**config.mk**
```make
export PLATFORM = ihp-sg13g2
export DESIGN_NAME = alu_seq
export DESIGN_NICKNAME = d
export VERILOG_FILES = /design/src/rtl/alu_seq_pkg.sv /design/src/rtl/alu_seq_iter.sv /design/src/rtl/alu_seq.sv
export SDC_FILE = /design/constraint.sdc
export NUM_CORES = 1
export LEC_CHECK = 0
export ABC_AREA = 1
export BUFFER_PORTS_ARGS = -buffer_cell sg13g2_buf_4
export CORE_ASPECT_RATIO = 2
export CORE_MARGIN = 20
export CORE_UTILIZATION = 36
export CTS_CLUSTER_DIAMETER = 60
export CTS_CLUSTER_SIZE = 4
export DETAILED_ROUTE_END_ITERATION = 7
export GPL_TIMING_DRIVEN = 0
export PLACE_DENSITY_LB_ADDON = 0.05
export SYNTH_ARGS = -nofsm -noshare
export SYNTH_HDL_FRONTEND = slang
export SYNTH_SLANG_ARGS = --single-unit
```
**constraint.sdc**
```tcl
create_clock -name clk -period 6.2 [get_ports clk]
set_input_delay 0.62 -clock clk [delete_from_list [all_inputs] [get_ports clk]]
set_output_delay 0.62 -clock clk [all_outputs]
set_load 0.1 [all_outputs]
```
**src/rtl/alu_seq_pkg.sv**
```systemverilog
// alu_seq_pkg: shared constants and types for the sequential ALU.
// Optional divider datapath is enabled with the ALU_SEQ_DIV_EN macro.
package alu_seq_pkg;

  localparam int unsigned FN_W = 11;

  // Bit positions inside the one-hot function select
  localparam int unsigned FN_PASSY = 0;
  localparam int unsigned FN_ADD   = 1;
  localparam int unsigned FN_SUB   = 2;
  localparam int unsigned FN_MUL   = 3;
  localparam int unsigned FN_DIV   = 4;
  localparam int unsigned FN_AND   = 5;
  localparam int unsigned FN_OR    = 6;
  localparam int unsigned FN_NOTY  = 7;
  localparam int unsigned FN_SHL   = 8;
  localparam int unsigned FN_SHR   = 9;
  localparam int unsigned FN_NOTX  = 10;

  typedef enum logic [1:0] {
    IDLE = 2'd0,
    RUN  = 2'd1,
    DONE = 2'd2
  } state_e;

endpackage

```
**src/rtl/alu_seq_iter.sv**
```systemverilog
// alu_seq_iter: shared WIDTH-step shift register for shift-add multiply and
// restoring divide. Divide path only exists when ALU_SEQ_DIV_EN is defined.
module alu_seq_iter
  import alu_seq_pkg::*;
#(
  parameter int unsigned WIDTH = 16
) (
  input  logic             clk,
  input  logic             rst,
  input  logic             load,
  input  logic             step,
  input  logic             op_div,
  input  logic [WIDTH-1:0] a,
  input  logic [WIDTH-1:0] b,
  output logic             last_c,
  output logic [WIDTH-1:0] res_c,
  output logic             hi_nz_c
);

  localparam int unsigned CNT_W = (WIDTH > 1) ? $clog2(WIDTH) : 1;

  logic [WIDTH-1:0] hi_q, lo_q, b_q;
  logic [CNT_W-1:0] cnt_q;
  logic [WIDTH:0]   mul_sum;
  logic [WIDTH-1:0] hi_n, lo_n;

`ifdef ALU_SEQ_DIV_EN
  logic             div_q;
  logic [WIDTH:0]   rem_sh, rem_dif;

  // One step of either algorithm; hi holds partial product or remainder
  always_comb begin
    mul_sum = {1'b0, hi_q} + (lo_q[0] ? {1'b0, b_q} : '0);
    rem_sh  = {hi_q, lo_q[WIDTH-1]};
    rem_dif = rem_sh - {1'b0, b_q};
    if (div_q) begin
      if (rem_dif[WIDTH]) begin
        hi_n = rem_sh[WIDTH-1:0];
        lo_n = {lo_q[WIDTH-2:0], 1'b0};
      end else begin
        hi_n = rem_dif[WIDTH-1:0];
        lo_n = {lo_q[WIDTH-2:0], 1'b1};
      end
    end else begin
      hi_n = mul_sum[WIDTH:1];
      lo_n = {mul_sum[0], lo_q[WIDTH-1:1]};
    end
  end
`else
  logic unused_op_div;
  assign unused_op_div = op_div;

  // One shift-add multiply step; hi holds the upper partial product
  always_comb begin
    mul_sum = {1'b0, hi_q} + (lo_q[0] ? {1'b0, b_q} : '0);
    hi_n    = mul_sum[WIDTH:1];
    lo_n    = {mul_sum[0], lo_q[WIDTH-1:1]};
  end
`endif

  assign last_c  = (cnt_q == CNT_W'(WIDTH - 1));
  assign res_c   = lo_n;
  assign hi_nz_c = |hi_n;

  // Load operands on accept, then advance one bit per RUN cycle
  always_ff @(posedge clk or posedge rst) begin
    if (rst) begin
      hi_q  <= '0;
      lo_q  <= '0;
      b_q   <= '0;
      cnt_q <= '0;
`ifdef ALU_SEQ_DIV_EN
      div_q <= 1'b0;
`endif
    end else if (load) begin
      hi_q  <= '0;
      lo_q  <= a;
      b_q   <= b;
      cnt_q <= '0;
`ifdef ALU_SEQ_DIV_EN
      div_q <= op_div;
`endif
    end else if (step) begin
      hi_q  <= hi_n;
      lo_q  <= lo_n;
      cnt_q <= cnt_q + CNT_W'(1);
    end
  end

endmodule

```
**src/rtl/alu_seq.sv**
```systemverilog
// alu_seq: sequential accumulator ALU with start/done handshake, iterative
// multiply/divide and registered flags. Divider enabled by ALU_SEQ_DIV_EN.
module alu_seq
  import alu_seq_pkg::*;
#(
  parameter int unsigned WIDTH = 16
) (
  input  logic             clk,
  input  logic             rst,
  input  logic             start,
  input  logic [FN_W-1:0]  fn,
  input  logic             c7,
  input  logic             c14,
  input  logic [WIDTH-1:0] acc_in,
  input  logic [WIDTH-1:0] x_in,
  output logic             busy,
  output logic             done,
  output logic [WIDTH-1:0] result,
  output logic             flag_z,
  output logic             flag_n,
  output logic             flag_c,
  output logic             flag_e
);

  state_e           state_q, state_d;
  logic [WIDTH-1:0] x_c, y_c;
  logic             fn_ok_c, iter_op_c;
  logic [WIDTH:0]   add_c, sub_c;
  logic [WIDTH-1:0] sc_res;
  logic             sc_cy, sc_err;
  logic             iter_load, upd;
  logic [WIDTH-1:0] res_d;
  logic             cy_d, err_d;
  logic             it_last_c, it_hi_nz_c;
  logic [WIDTH-1:0] it_res_c;
  logic             it_div;

`ifdef ALU_SEQ_DIV_EN
  logic             div_q, yzero_q;
  assign it_div = div_q;
`else
  assign it_div = 1'b0;
`endif

  // Operand zeroing and single-cycle function evaluation
  always_comb begin
    x_c     = c7  ? '0 : acc_in;
    y_c     = c14 ? '0 : x_in;
    fn_ok_c = $onehot(fn);
`ifdef ALU_SEQ_DIV_EN
    iter_op_c = fn_ok_c && (fn[FN_MUL] || fn[FN_DIV]);
`else
    iter_op_c = fn_ok_c && fn[FN_MUL];
`endif
    add_c  = {1'b0, x_c} + {1'b0, y_c};
    sub_c  = {1'b0, x_c} - {1'b0, y_c};
    sc_res = '0;
    sc_cy  = 1'b0;
    sc_err = 1'b0;
    if (!fn_ok_c) begin
      sc_err = 1'b1;
    end else if (fn[FN_PASSY]) begin
      sc_res = y_c;
    end else if (fn[FN_ADD]) begin
      sc_res = add_c[WIDTH-1:0];
      sc_cy  = add_c[WIDTH];
    end else if (fn[FN_SUB]) begin
      sc_res = sub_c[WIDTH-1:0];
      sc_cy  = sub_c[WIDTH];
    end else if (fn[FN_AND]) begin
      sc_res = x_c & y_c;
    end else if (fn[FN_OR]) begin
      sc_res = x_c | y_c;
    end else if (fn[FN_NOTY]) begin
      sc_res = ~y_c;
    end else if (fn[FN_SHL]) begin
      sc_res = {x_c[WIDTH-2:0], 1'b0};
      sc_cy  = x_c[WIDTH-1];
    end else if (fn[FN_SHR]) begin
      sc_res = {1'b0, x_c[WIDTH-1:1]};
      sc_cy  = x_c[0];
    end else if (fn[FN_NOTX]) begin
      sc_res = ~x_c;
    end else begin
      // divide without a divider lands here and reports an error
      sc_err = 1'b1;
    end
  end

  // Next-state and result/flag update selection
  always_comb begin
    state_d   = state_q;
    iter_load = 1'b0;
    upd       = 1'b0;
    res_d     = sc_res;
    cy_d      = sc_cy;
    err_d     = sc_err;
    case (state_q)
      IDLE, DONE: begin
        state_d = IDLE;
        if (start) begin
          if (iter_op_c) begin
            state_d   = RUN;
            iter_load = 1'b1;
          end else begin
            state_d = DONE;
            upd     = 1'b1;
          end
        end
      end
      RUN: begin
        if (it_last_c) begin
          state_d = DONE;
          upd     = 1'b1;
          res_d   = it_res_c;
`ifdef ALU_SEQ_DIV_EN
          cy_d    = div_q ? 1'b0 : it_hi_nz_c;
          err_d   = div_q & yzero_q;
`else
          cy_d    = it_hi_nz_c;
          err_d   = 1'b0;
`endif
        end
      end
      default: state_d = IDLE;
    endcase
  end

  // State, handshake and registered result/flags
  always_ff @(posedge clk or posedge rst) begin
    if (rst) begin
      state_q <= IDLE;
      busy    <= 1'b0;
      done    <= 1'b0;
      result  <= '0;
      flag_z  <= 1'b0;
      flag_n  <= 1'b0;
      flag_c  <= 1'b0;
      flag_e  <= 1'b0;
    end else begin
      state_q <= state_d;
      busy    <= (state_d == RUN);
      done    <= (state_d == DONE);
      if (upd) begin
        result <= res_d;
        flag_z <= (res_d == '0);
        flag_n <= res_d[WIDTH-1];
        flag_c <= cy_d;
        flag_e <= err_d;
      end
    end
  end

`ifdef ALU_SEQ_DIV_EN
  // Remember op kind and divide-by-zero for the end of the iteration
  always_ff @(posedge clk or posedge rst) begin
    if (rst) begin
      div_q   <= 1'b0;
      yzero_q <= 1'b0;
    end else if (iter_load) begin
      div_q   <= fn[FN_DIV];
      yzero_q <= (y_c == '0);
    end
  end
`endif

  alu_seq_iter #(.WIDTH(WIDTH)) u_iter (
    .clk     (clk),
    .rst     (rst),
    .load    (iter_load),
    .step    (state_q == RUN),
    .op_div  (it_div),
    .a       (x_c),
    .b       (y_c),
    .last_c  (it_last_c),
    .res_c   (it_res_c),
    .hi_nz_c (it_hi_nz_c)
  );

endmodule

```
## Word level (Yosys, flattened, before mapping)

Index checks and enable logic that the tools add are counted.

- Add/sub/neg operators: 14
- Equal/unequal tests: 6
- Multiplexer cells: 55
- Bitwise operators: 4
- Reductions and logical operators: 6

Operators with widths:

| cell | number |
|---|---|
| 16-bit two-way mux | 19 |
| 16-bit inverter | 2 |
| 1-bit two-way mux | 29 |
| 16-bit by 16-bit adder with 17-bit output | 1 |
| 16-bit by 17-bit adder with 17-bit output | 1 |
| 16-bit by 16-bit subtractor with 17-bit output | 1 |
| 16-bit AND | 1 |
| 16-bit logical NOT | 1 |
| 16-bit bitwise OR | 1 |
| 16-bit OR reduction | 1 |
| 1-bit by 1-bit adder with 2-bit output | 5 |
| 4-bit two-way mux | 2 |
| 2-bit by 2-bit adder with 3-bit output | 2 |
| 2-bit two-way mux | 3 |
| 3-bit by 3-bit adder with 4-bit output | 1 |
| 4-bit by 1-bit adder with 4-bit output (second input constant) | 1 |
| 4-bit by 3-bit adder with 4-bit output | 1 |
| 2-bit by 1-bit == test with 1-bit output (second input constant) | 2 |
| 2-bit == test (second input constant) | 2 |
| 4-bit by 1-bit == test with 1-bit output (second input constant) | 1 |
| 4-bit == test (second input constant) | 1 |
| 2-bit case mux with 2 select lines | 1 |
| 2-bit by 1-bit adder with 3-bit output | 1 |
| 2-bit logical NOT | 1 |
| other kinds (4) | 4 |

- Bits in registers: 76
- Input bits: 48
- Output and inout port bits: 22
- Logic and storage cells: 97

## Logic depth before layout (Yosys ltp)

Gate-level depths: netlist of run 1.

- Depth after elaboration: 15
- Depth in mapped cells: 34
- Gate-level depth less buffers: 34

## Hierarchy

From an unflattened synthesis of run 1, not the netlist that was laid out.

- Cells, all modules: 1039
- Area total of the unflattened synthesis: 12135.2 um^2

By module, submodules not included:

| module | times used | cells each | area each (um^2) | seq. area each (um^2) |
|---|---|---|---|---|
| alu_seq | 1 | 663 | 6822.7 | 1028.8 |
| alu_seq_iter | 1 | 376 | 5312.4 | 2547.4 |

## Least setup slack after synthesis of run 1

OpenSTA, ideal clock, no wires.

- Path kind: in2reg
- From: input fn[1]
- To: register flag_z
- Setup time: 0.119 ns
- Arrival: 2.477 ns
- Required time: 6.081 ns
- Slack: 3.603 ns
- Cell stages on the path: 29
- Path buffers: 2
- Cells stage by stage: buf_16 -> inv_16 -> nand2_2 -> nand2_2 -> nor2_2 -> inv_2 -> nand3_1 -> nand3_1 -> nand2_1 -> nand2_1 -> a21oi_2 -> nand2_2 -> nand2_2 -> nor3_2 -> buf_8 -> a22oi_1 -> nand2_2 -> nor2_2 -> nor2b_2 -> nand2_2 -> nor2_2 -> nor2b_2 -> nand2_2 -> nor2_2 -> nor2b_2 -> nand2_2 -> nor2_2 -> nand3_1 -> nand2_1

- Cells in the longest elaborated chain, start to end: 9
- Elaborated cells on any way between the ends: 15
- Those cells by class: add/sub: 4; eq/ne: 1; mux: 8; reduce/logical: 2

Ends and longest elaborated chain:

| item | RTL line | source |
|---|---|---|
| start, declared | alu_seq.sv:11 | `input logic [FN_W-1:0] fn,` |
| 1-bit by 1-bit adder with 2-bit output (not written as such) | alu_seq.sv:49 | `fn_ok_c = $onehot(fn);` |
| 2-bit by 2-bit adder with 3-bit output (not written as such) | alu_seq.sv:49 |  |
| 3-bit by 3-bit adder with 4-bit output (not written as such) | alu_seq.sv:49 |  |
| 4-bit by 3-bit adder with 4-bit output (not written as such) | alu_seq.sv:49 |  |
| 4-bit by 1-bit == test with 1-bit output | alu_seq.sv:49 |  |
| 16-bit two-way mux or 1-bit logical AND (tied branches) | alu_seq.sv:60, alu_seq.sv:53 |  |
| 16-bit two-way mux or 1-bit two-way mux (tied branches) | alu_seq.sv:112, alu_seq.sv:102 |  |
| 16-bit two-way mux or 1-bit two-way mux (tied branches) | alu_seq.sv:98, alu_seq.sv:101 |  |
| 16-bit logical NOT or 1-bit case mux with 2 select lines (tied branches) | alu_seq.sv:146, alu_seq.sv:98 |  |
| end signal, assigned | alu_seq.sv:146 | `flag_z <= (res_d == '0);` |
| end, declared | alu_seq.sv:19 | `output logic flag_z,` |

Several ways; a longest one is shown, not always the timed one.
A chain may end at the register's enable or synchronous reset.

## Final worst setup path of run 1

Ends and elaborated chain as after synthesis.

==> metrics.cfg, run 1 <==
[floorplan]
io_pins=70
fp.dieH_um=299
nWellTaps=0
row_count=67
die_x_um=170
die_area_um2=50800
initial_core_util_pct=37.0
core_um2=32700

[routing]
avgRoutedWirePerCell_um=30.9
dr.pass1.iters=5
ant_nets=0
avgViaCountPerCell=6.30
wirelength_um=37300
routed-wl-metal4_um=3750
vias=7593
drt_iter0_drc=621
top_layer=Metal5
wl_metal3_um=13000
wl_metal2_um=20600
post-route-drc-count=0

[setup_path]
worstPathRequired_ns=6.36
regToRegSetupSlack_ns=3.41
crit_fanout=8
crit_slowest_cell=buf_1
crit_path_frequent_cell=nand2_2
max_stage_delay_ns=0.28
worstSetupPathType=in2reg
worstPathArrival_ns=3.91
endpoint_kind=flop
rr_worst_depth=22
crit_path_start_kind=input pin

[cells_and_area]
final_common_cell=nand2_1
multiInputGateArea_um2=7190
fillers=2165
final_util_pct=43.5
design_area_um2=14200
diodes=0
area_growth_pct=17.7
final_cell_mix=205 x nand2_1, 138 x a21oi_1, 126 x nor2_1
drive_gt1_share_pct=15.3
seqCellArea_um2=3580
nets=1249

[timing]
slew_viol_final=0
fin_crit_sh_pct=60.3
worstMarginPinSlew_ns=0.391
rsz0062_at_grt=no
max_freq_mhz=267
relSlewSlack_pct=84.4
setup_ws_ns=2.46
drv_fanout=0
fin_tns_setup_ns=0
hold_violations=0
period_minus_slack_ns=3.74
setup_viol=0
finClkSkew_ns=0.00656

[global_routing]
antenna_found_initial=0
track_usage_pct=9.98
grt_pass1_wl_um=54400
grt_max_degree=9
grt_pass1_vias=7116
grt_overflow_total=0

[placed_design]
dpl_cell_area_um2=13400
pre_cts_ws_ns=2.14
port_buffers=62
hpwlAfterDp_um=31700
place_congestion=0.502

[logic_synthesis]
ys.warnings.count=1
synth.distinct_cells=36
synthesis.nets=1100
postSynthAreaPerCell_um2=11.5
dominantRegCellSynth=dfrbpq_1
ys_seq_area_share_pct=29.6
ys_seq_elements=73
syn_inst=1052
synth_area_um2=12100

[worst_hold_path]
min_path_cells=2
hold_class=reg2reg

[pwr]
switching_share_pct=28.5
total_leakage_power_nw=1210
p_seq_share_pct=44.2
power_switching_mw=0.567
comb_power_share_pct=27.4
clock_power_share_pct=28.4
p_int_mw=1.42
ir_worst_vdd_mv=3.68
power.density_nw_per_um2=140

[cts]
hold_buffers=0
clockBufferDepth=3
htree_levels=4
post_cts_resized=0
clk_latency_ns=0.29
cts_setup_buffers=0
cts_tree=done
root_buffer=buf_8
clk_pin_slew_ns=0.03
numCtsBuffers=25
cts_sinks=73

[flow_run]
drv_cap=0

[status]
status=finished, final reports clean

## cells by family after synthesis
| logic type | synth area share, % |
|---|---|
| simple gates | 33.7 |
| compound gates | 21.6 |
| buf+inv | 11.0 |
| flops | 29.6 |
| xor+xnor | 3.48 |
| mux | 0.765 |
## flip-flops by register name, summed over array words and instances (netlist names), 4 cells and up
| name | flops |
|---|---|
| u_iter.hi_q | 16 |
| result | 16 |
| u_iter.lo_q | 16 |
| u_iter.b_q | 16 |
| u_iter.cnt_q | 4 |
## synth_stat cells (3+ instances only)
master,count,area (um^2)
nor2_1,126,914
nand2_2,43,468
xor2_1,6,87.1
a21o_1,5,63.5
nor2b_1,10,90.7
buf_1,29,210
buf_8,10,236
nand2_1,205,1490
nor3_1,8,72.6
nand4_1,6,65.3
xnor2_1,23,334
buf_2,6,54.4
nor2b_2,5,63.5
nand3_1,63,572
inv_1,108,588
o21ai_1,103,934
nor4_1,3,32.7
dfrbpq_1,73,3580
a21oi_2,4,58.1
nor2_2,9,98.0
nand2b_1,12,109
and2_1,3,27.2
a22oi_1,25,271
a21oi_1,138,1250
buf_4,4,58.1
inv_2,7,50.8
inv_4,3,32.7
mux2_1,4,72.6
## worst paths after layout
kind                       startpoint              to
min                         result[3]       result[3]
max in group asynchronous         rst            done
max reg2reg                      busy          flag_z
max                             fn[1]          flag_z
min reg2reg                 result[3]       result[3]
min in group asynchronous         rst  u_iter.lo_q[6]
## power groups by stage
stage	clock network (mW)	logic [mW]	registers, mW
2_1_floorplan	0	0.372	0.897
3_3_place_gp	0	0.520	0.887
3_5_place_dp	0	0.544	0.885
4_1_cts	0.569	0.545	0.881
5_1_grt	0.591	0.607	0.893
6_report	0.565	0.544	0.880
## layout make-up
class | instances | share of cell area, %
Sequential cell | 73 | 25.1
Multi-Input combinational cell | 809 | 50.5
Inverter | 120 | 5.09
Buffer | 50 | 4.24
Timing Repair Buffer | 122 | 9.38
Clock inverter | 7 | 0.268
Clock buffer | 25 | 5.37
## critical path: cells and delay by family
kind / cells / cell delay, ns
AO/OA/AOI/OAI: 2 / 0.35
AND/OR/NAND/NOR: 22 / 1.94
buffers and inverters: 7 / 0.99
## metal layers
metal / GRT usage [%] / vias up
Metal5: 0 / -
Metal3: 11.8 / 340
Metal1: - / 3814
Metal2: 29.4 / 3437
Metal4: 0.903 / 2
## metrics by stage
stage	hold slack, ns	power [mW]	cells
after floorplan	0.268	1.27	1052
after global placement	0.283	1.41	1114
after detailed placement	0.285	1.43	1174
after CTS	0.296	2.00	1206
after global routing	0.306	2.09	1206
final	0.292	1.99	1206
Power figures use the tool's default switching activity.
==> run 2, diff against run 1 <==
Clock period 6.2 ns to 3.5 ns, I/O delays scaled along.
==> run 2 against run 1 <==
Against the previous run: first-iteration DRC count shrank 2.6%; setup slack lost 2.2 ns; sequential power increased by 77%; non-clock buffer count unchanged; count of clock-buffer cells in the layout did not move.
==> metrics.cfg, run 2 (synthesized netlist as in run 1, its figures left out) <==
[timing]
max_freq_mhz=310
setup_ws_ns=0.270
slew_viol_final=0
fin_crit_sh_pct=92.3
rsz0062_at_grt=no
relSlewSlack_pct=85.9
drv_fanout=0
hold_violations=0
period_minus_slack_ns=3.23
worstMarginPinSlew_ns=0.354
finClkSkew_ns=0.00618
setup_viol=0

[placed_design]
place_inst=1174
place_congestion=0.502
dpl_cell_area_um2=13400
port_buffers=62
pre_cts_ws_ns=-0.287
hpwlAfterDp_um=31700

[pwr]
total_leakage_power_nw=1210
comb_power_share_pct=27.4
switching_share_pct=28.6
fin_total_pwr_mw=3.53
ir_worst_vdd_mv=6.52
power_switching_mw=1.01
p_int_mw=2.52
power.density_nw_per_um2=248
clock_power_share_pct=28.3
p_seq_share_pct=44.2

[setup_path]
crit_path_start_kind=input pin
crit_slowest_cell=a22oi_1
endpoint_kind=flop
cp-startpoint=fn[1]
worstPathArrival_ns=3.39
crit_fanout=8
worstSetupPathType=in2reg
crit_path_frequent_cell=nand2_2
max_stage_delay_ns=0.21
worstPathRequired_ns=3.66
critPathBufInv=7
cpLargestDelayFamily=simple AND/OR/NAND/NOR gates
r2r-start=busy

[floorplan]
initial_core_util_pct=37.0
io_pins=70
nWellTaps=0
die_x_um=170
core_um2=32700
die_area_um2=50800
fp.dieH_um=299
row_count=67

[cells_and_area]
finalNonFillerCells=1206
area_growth_pct=17.7
diodes=0
drive_gt1_share_pct=15.5
nets=1249
fillers=2165
final_cell_mix=205 x nand2_1, 138 x a21oi_1, 126 x nor2_1
final_common_cell=nand2_1
design_area_um2=14200

[status]
status=finished, final reports clean

[global_routing]
grt_pass1_wl_um=54400
grt_pass1_vias=7116
track_usage_pct=9.98
antenna_found_initial=0
grt_overflow_total=0
grt_max_degree=9

[cts]
clk_pin_slew_ns=0.03
root_buffer=buf_8
clk_latency_ns=0.28
cts_sinks=73
cts_tree=done
clockBufferDepth=3
htree_levels=4
numCtsBuffers=25
hold_buffers=0

[routing]
avgRoutedWirePerCell_um=31.0
post-route-drc-count=0
ant_nets=0
vias=7632
dr.pass1.iters=7
avgViaCountPerCell=6.33
drt_iter0_drc=605
wirelength_um=37300

[flow_run]
drv_cap=0

[worst_hold_path]
hold_class=in2reg
hp-start=x_in[7]

-- run 2: through the flow --
stage | hold WS, ns | setup TNS (ns) | util (%)
after CTS | 0.269 | 0 | 43.5
after detailed placement | 0.285 | -2.18 | 41.1
after global routing | 0.284 | 0 | 43.5
final | 0.290 | 0 | 43.5
after global placement | 0.283 | 0 | 39.7
after floorplan | 0.268 | 0 | -
-- run 2: power groups by stage --
stage          Combinational [mW]  Clock [mW]  Sequential [mW]
2_1_floorplan               0.659           0             1.59
3_3_place_gp                0.921           0             1.57
3_5_place_dp                0.963           0             1.57
4_1_cts                     0.966        1.01             1.56
5_1_grt                      1.07        1.05             1.58
6_report                    0.966       0.999             1.56
-- run 2: final timing paths --
| check | to | cells after the start | slack (ns) |
|---|---|---|---|
| max | flag_z | 31 | 0.27 |
| min | u_iter.b_q[7] | 3 | 0.29 |
| max reg2reg | flag_z | 22 | 0.71 |
| min reg2reg | result[3] | 2 | 0.29 |
| max in group asynchronous | done | 6 | 2.24 |
| min in group asynchronous | u_iter.lo_q[6] | 4 | 0.66 |
-- run 2: metal layers --
layer   track usage [%]  wire length [um]  up-vias
Metal3             11.8             12900      349
Metal1                -                 -     3819
Metal2             29.4             20900     3458
Metal4            0.903              3490        6
Metal5                0                15        -
-- run 2: worst min-delay path: cells and delay by family --
family,cells,cell delay [ns]
and+or+nand+nor,1,0.07
buffers and inverters,1,0.06
AOI/OAI and AO/OA,1,0.06
-- run 2: layout make-up --
| cell class | count | area (um^2) | share of cell area, % |
|---|---|---|---|
| Buffer | 50 | 604 | 4.24 |
| Inverter | 120 | 724 | 5.08 |
| Timing Repair Buffer | 122 | 1340 | 9.40 |
| Clock inverter | 7 | 38.1 | 0.268 |
| Sequential cell | 73 | 3580 | 25.1 |
| Multi-Input combinational cell | 809 | 7190 | 50.5 |
| Clock buffer | 25 | 764 | 5.36 |
-- run 2: repair_timing --
item | 4_1_cts | 5_1_grt
setup buffers | 0 | 0
resized for setup | 0 | 2
setup endpoints to repair | 0 | 17
==> run 3, diff against run 2 <==
Settings changed: SETUP_SLACK_MARGIN from default to 0.5.
Clock period 3.5 ns to 3.2 ns, I/O delays scaled along.
==> run 3 against run 2 <==
Against the previous run: sequential power grew 9.6%; flip-flop and latch count unchanged; sequential share of layout area is 1.2 points lower; setup slack improved by 0.28 ns; first-iteration DRC count rose by 6.9%; critical path depth unchanged; routed wire length increased by 2.1%; clock power increased by 10%; combinational power grew 17%; count of clock-buffer cells in the layout stayed put; final cell count rose by 4.2%; via count increased by 3.2%.
==> metrics.cfg, run 3 (synthesized netlist as in run 1, its figures left out) <==
[status]
status=finished, final reports clean

[floorplan]
core_um2=32700
row_count=67
initial_core_util_pct=37.0
die_area_um2=50800
fp.dieH_um=299
die_x_um=170
io_pins=70
nWellTaps=0

[timing]
rsz0062_at_grt=yes
fin_tns_setup_ns=0
max_freq_mhz=378
drv_fanout=0
fin_crit_sh_pct=82.7
setup_viol=0
period_minus_slack_ns=2.65
hold_violations=0
slew_viol_final=0
relSlewSlack_pct=86.7
setup_ws_ns=0.553
finClkSkew_ns=0.00602
worstMarginPinSlew_ns=0.333

[routing]
wirelength_um=38100
routed-wl-metal4_um=3580
wl_metal2_um=21300
drt_iter0_drc=647
ant_nets=0
post-route-drc-count=0
wl_metal3_um=13200
dr.pass1.iters=7
avgViaCountPerCell=6.26
top_layer=Metal4
vias=7873
avgRoutedWirePerCell_um=30.3

[setup_path]
regToRegSetupSlack_ns=0.68
worstPathArrival_ns=2.81
crit_path_frequent_cell=nand2_2
worstPathRequired_ns=3.36
cp-startpoint=fn[1]
critPathBufInv=7
cpLargestDelayFamily=simple AND/OR/NAND/NOR gates
r2r-start=u_iter.lo_q[0]
worstSetupPathType=in2reg
crit_path_start_kind=input pin
endpoint_kind=flop
rr_worst_depth=27
r2r-end=u_iter.hi_q[15]
crit_fanout=6
crit_slowest_cell=nand3_1
max_stage_delay_ns=0.17

[cts]
clk_latency_ns=0.28
cts_sinks=73
numCtsBuffers=25
cts_tree=done
htree_levels=4
hold_buffers=0
clockBufferDepth=3
root_buffer=buf_8
clk_pin_slew_ns=0.02

[pwr]
total_leakage_power_nw=1180
power.density_nw_per_um2=263
ir_worst_vdd_mv=7.15

[global_routing]
antenna_found_initial=0
track_usage_pct=10.0
grt_max_degree=9
grt_pass1_vias=7157
grt_pass1_wl_um=54700
grt_overflow_total=0

[worst_hold_path]
hp-start=x_in[2]
min_path_cells=3
hold_class=in2reg
min_to=u_iter.b_q[2]

[cells_and_area]
final_cell_mix=192 x nand2_1, 134 x a21oi_1, 123 x nor2_1
final_util_pct=45.7
finalNonFillerCells=1257
area_growth_pct=23.5
nets=1300
final_common_cell=nand2_1
diodes=0
design_area_um2=14900
drive_gt1_share_pct=17.9

[placed_design]
port_buffers=62
place_congestion=0.502
pre_cts_ws_ns=-0.557
hpwlAfterDp_um=31700
place_inst=1174
dpl_cell_area_um2=13400

[flow_run]
drv_cap=0

-- run 3: worst max path at each step --
stage                  end  cells after the start
global route        flag_z                     31
floorplan           flag_z                     29
global placement    flag_z                     28
CTS                 flag_z                     28
detailed placement  flag_z                     31
finish              flag_z                     31
-- run 3: area by class of cell --
type	count	area, um^2
fillers	2139	17800
multi-input cells	809	7280
flip-flops and latches	73	3580
repair buffers	173	1950
clock buffers	25	764
inverters	120	726
plain buffers	50	611
clock inverters	7	38.1
-- run 3: routing by layer --
layer / global-route usage (%) / vias up
Metal1: - / 3918
Metal4: 0.903 / 0
Metal5: 0 / -
Metal2: 29.6 / 3600
Metal3: 11.8 / 355
-- run 3: metrics by stage --
stage	total power [mW]	hold WS (ns)
2_1_floorplan	2.46	0.268
3_5_place_dp	2.77	0.285
4_1_cts	3.87	0.239
5_1_grt	4.12	0.254
3_3_place_gp	2.73	0.283
6_report	3.93	0.262
-- run 3: power breakdown --
part	total (mW)	switching (mW)	internal, mW
sequential	1.71	0.121	1.59
clock	1.10	0.340	0.756
combinational	1.13	0.667	0.460
-- run 3: tightest hold or removal path: cells and delay by family --
kind / cells / cell delay, ns
AOI/OAI and AO/OA: 1 / 0.06
buffers and inverters: 1 / 0.06
and+or+nand+nor: 1 / 0.06
-- run 3: repair_timing --
action / CTS / global route
setup buffers: 13 / 38
setup endpoints to repair: 63 / 45
hold endpoints to repair: 0 / 0
pin swaps: 10 / 40
gates resized for setup: 15 / 40
cloned: 0 / 0
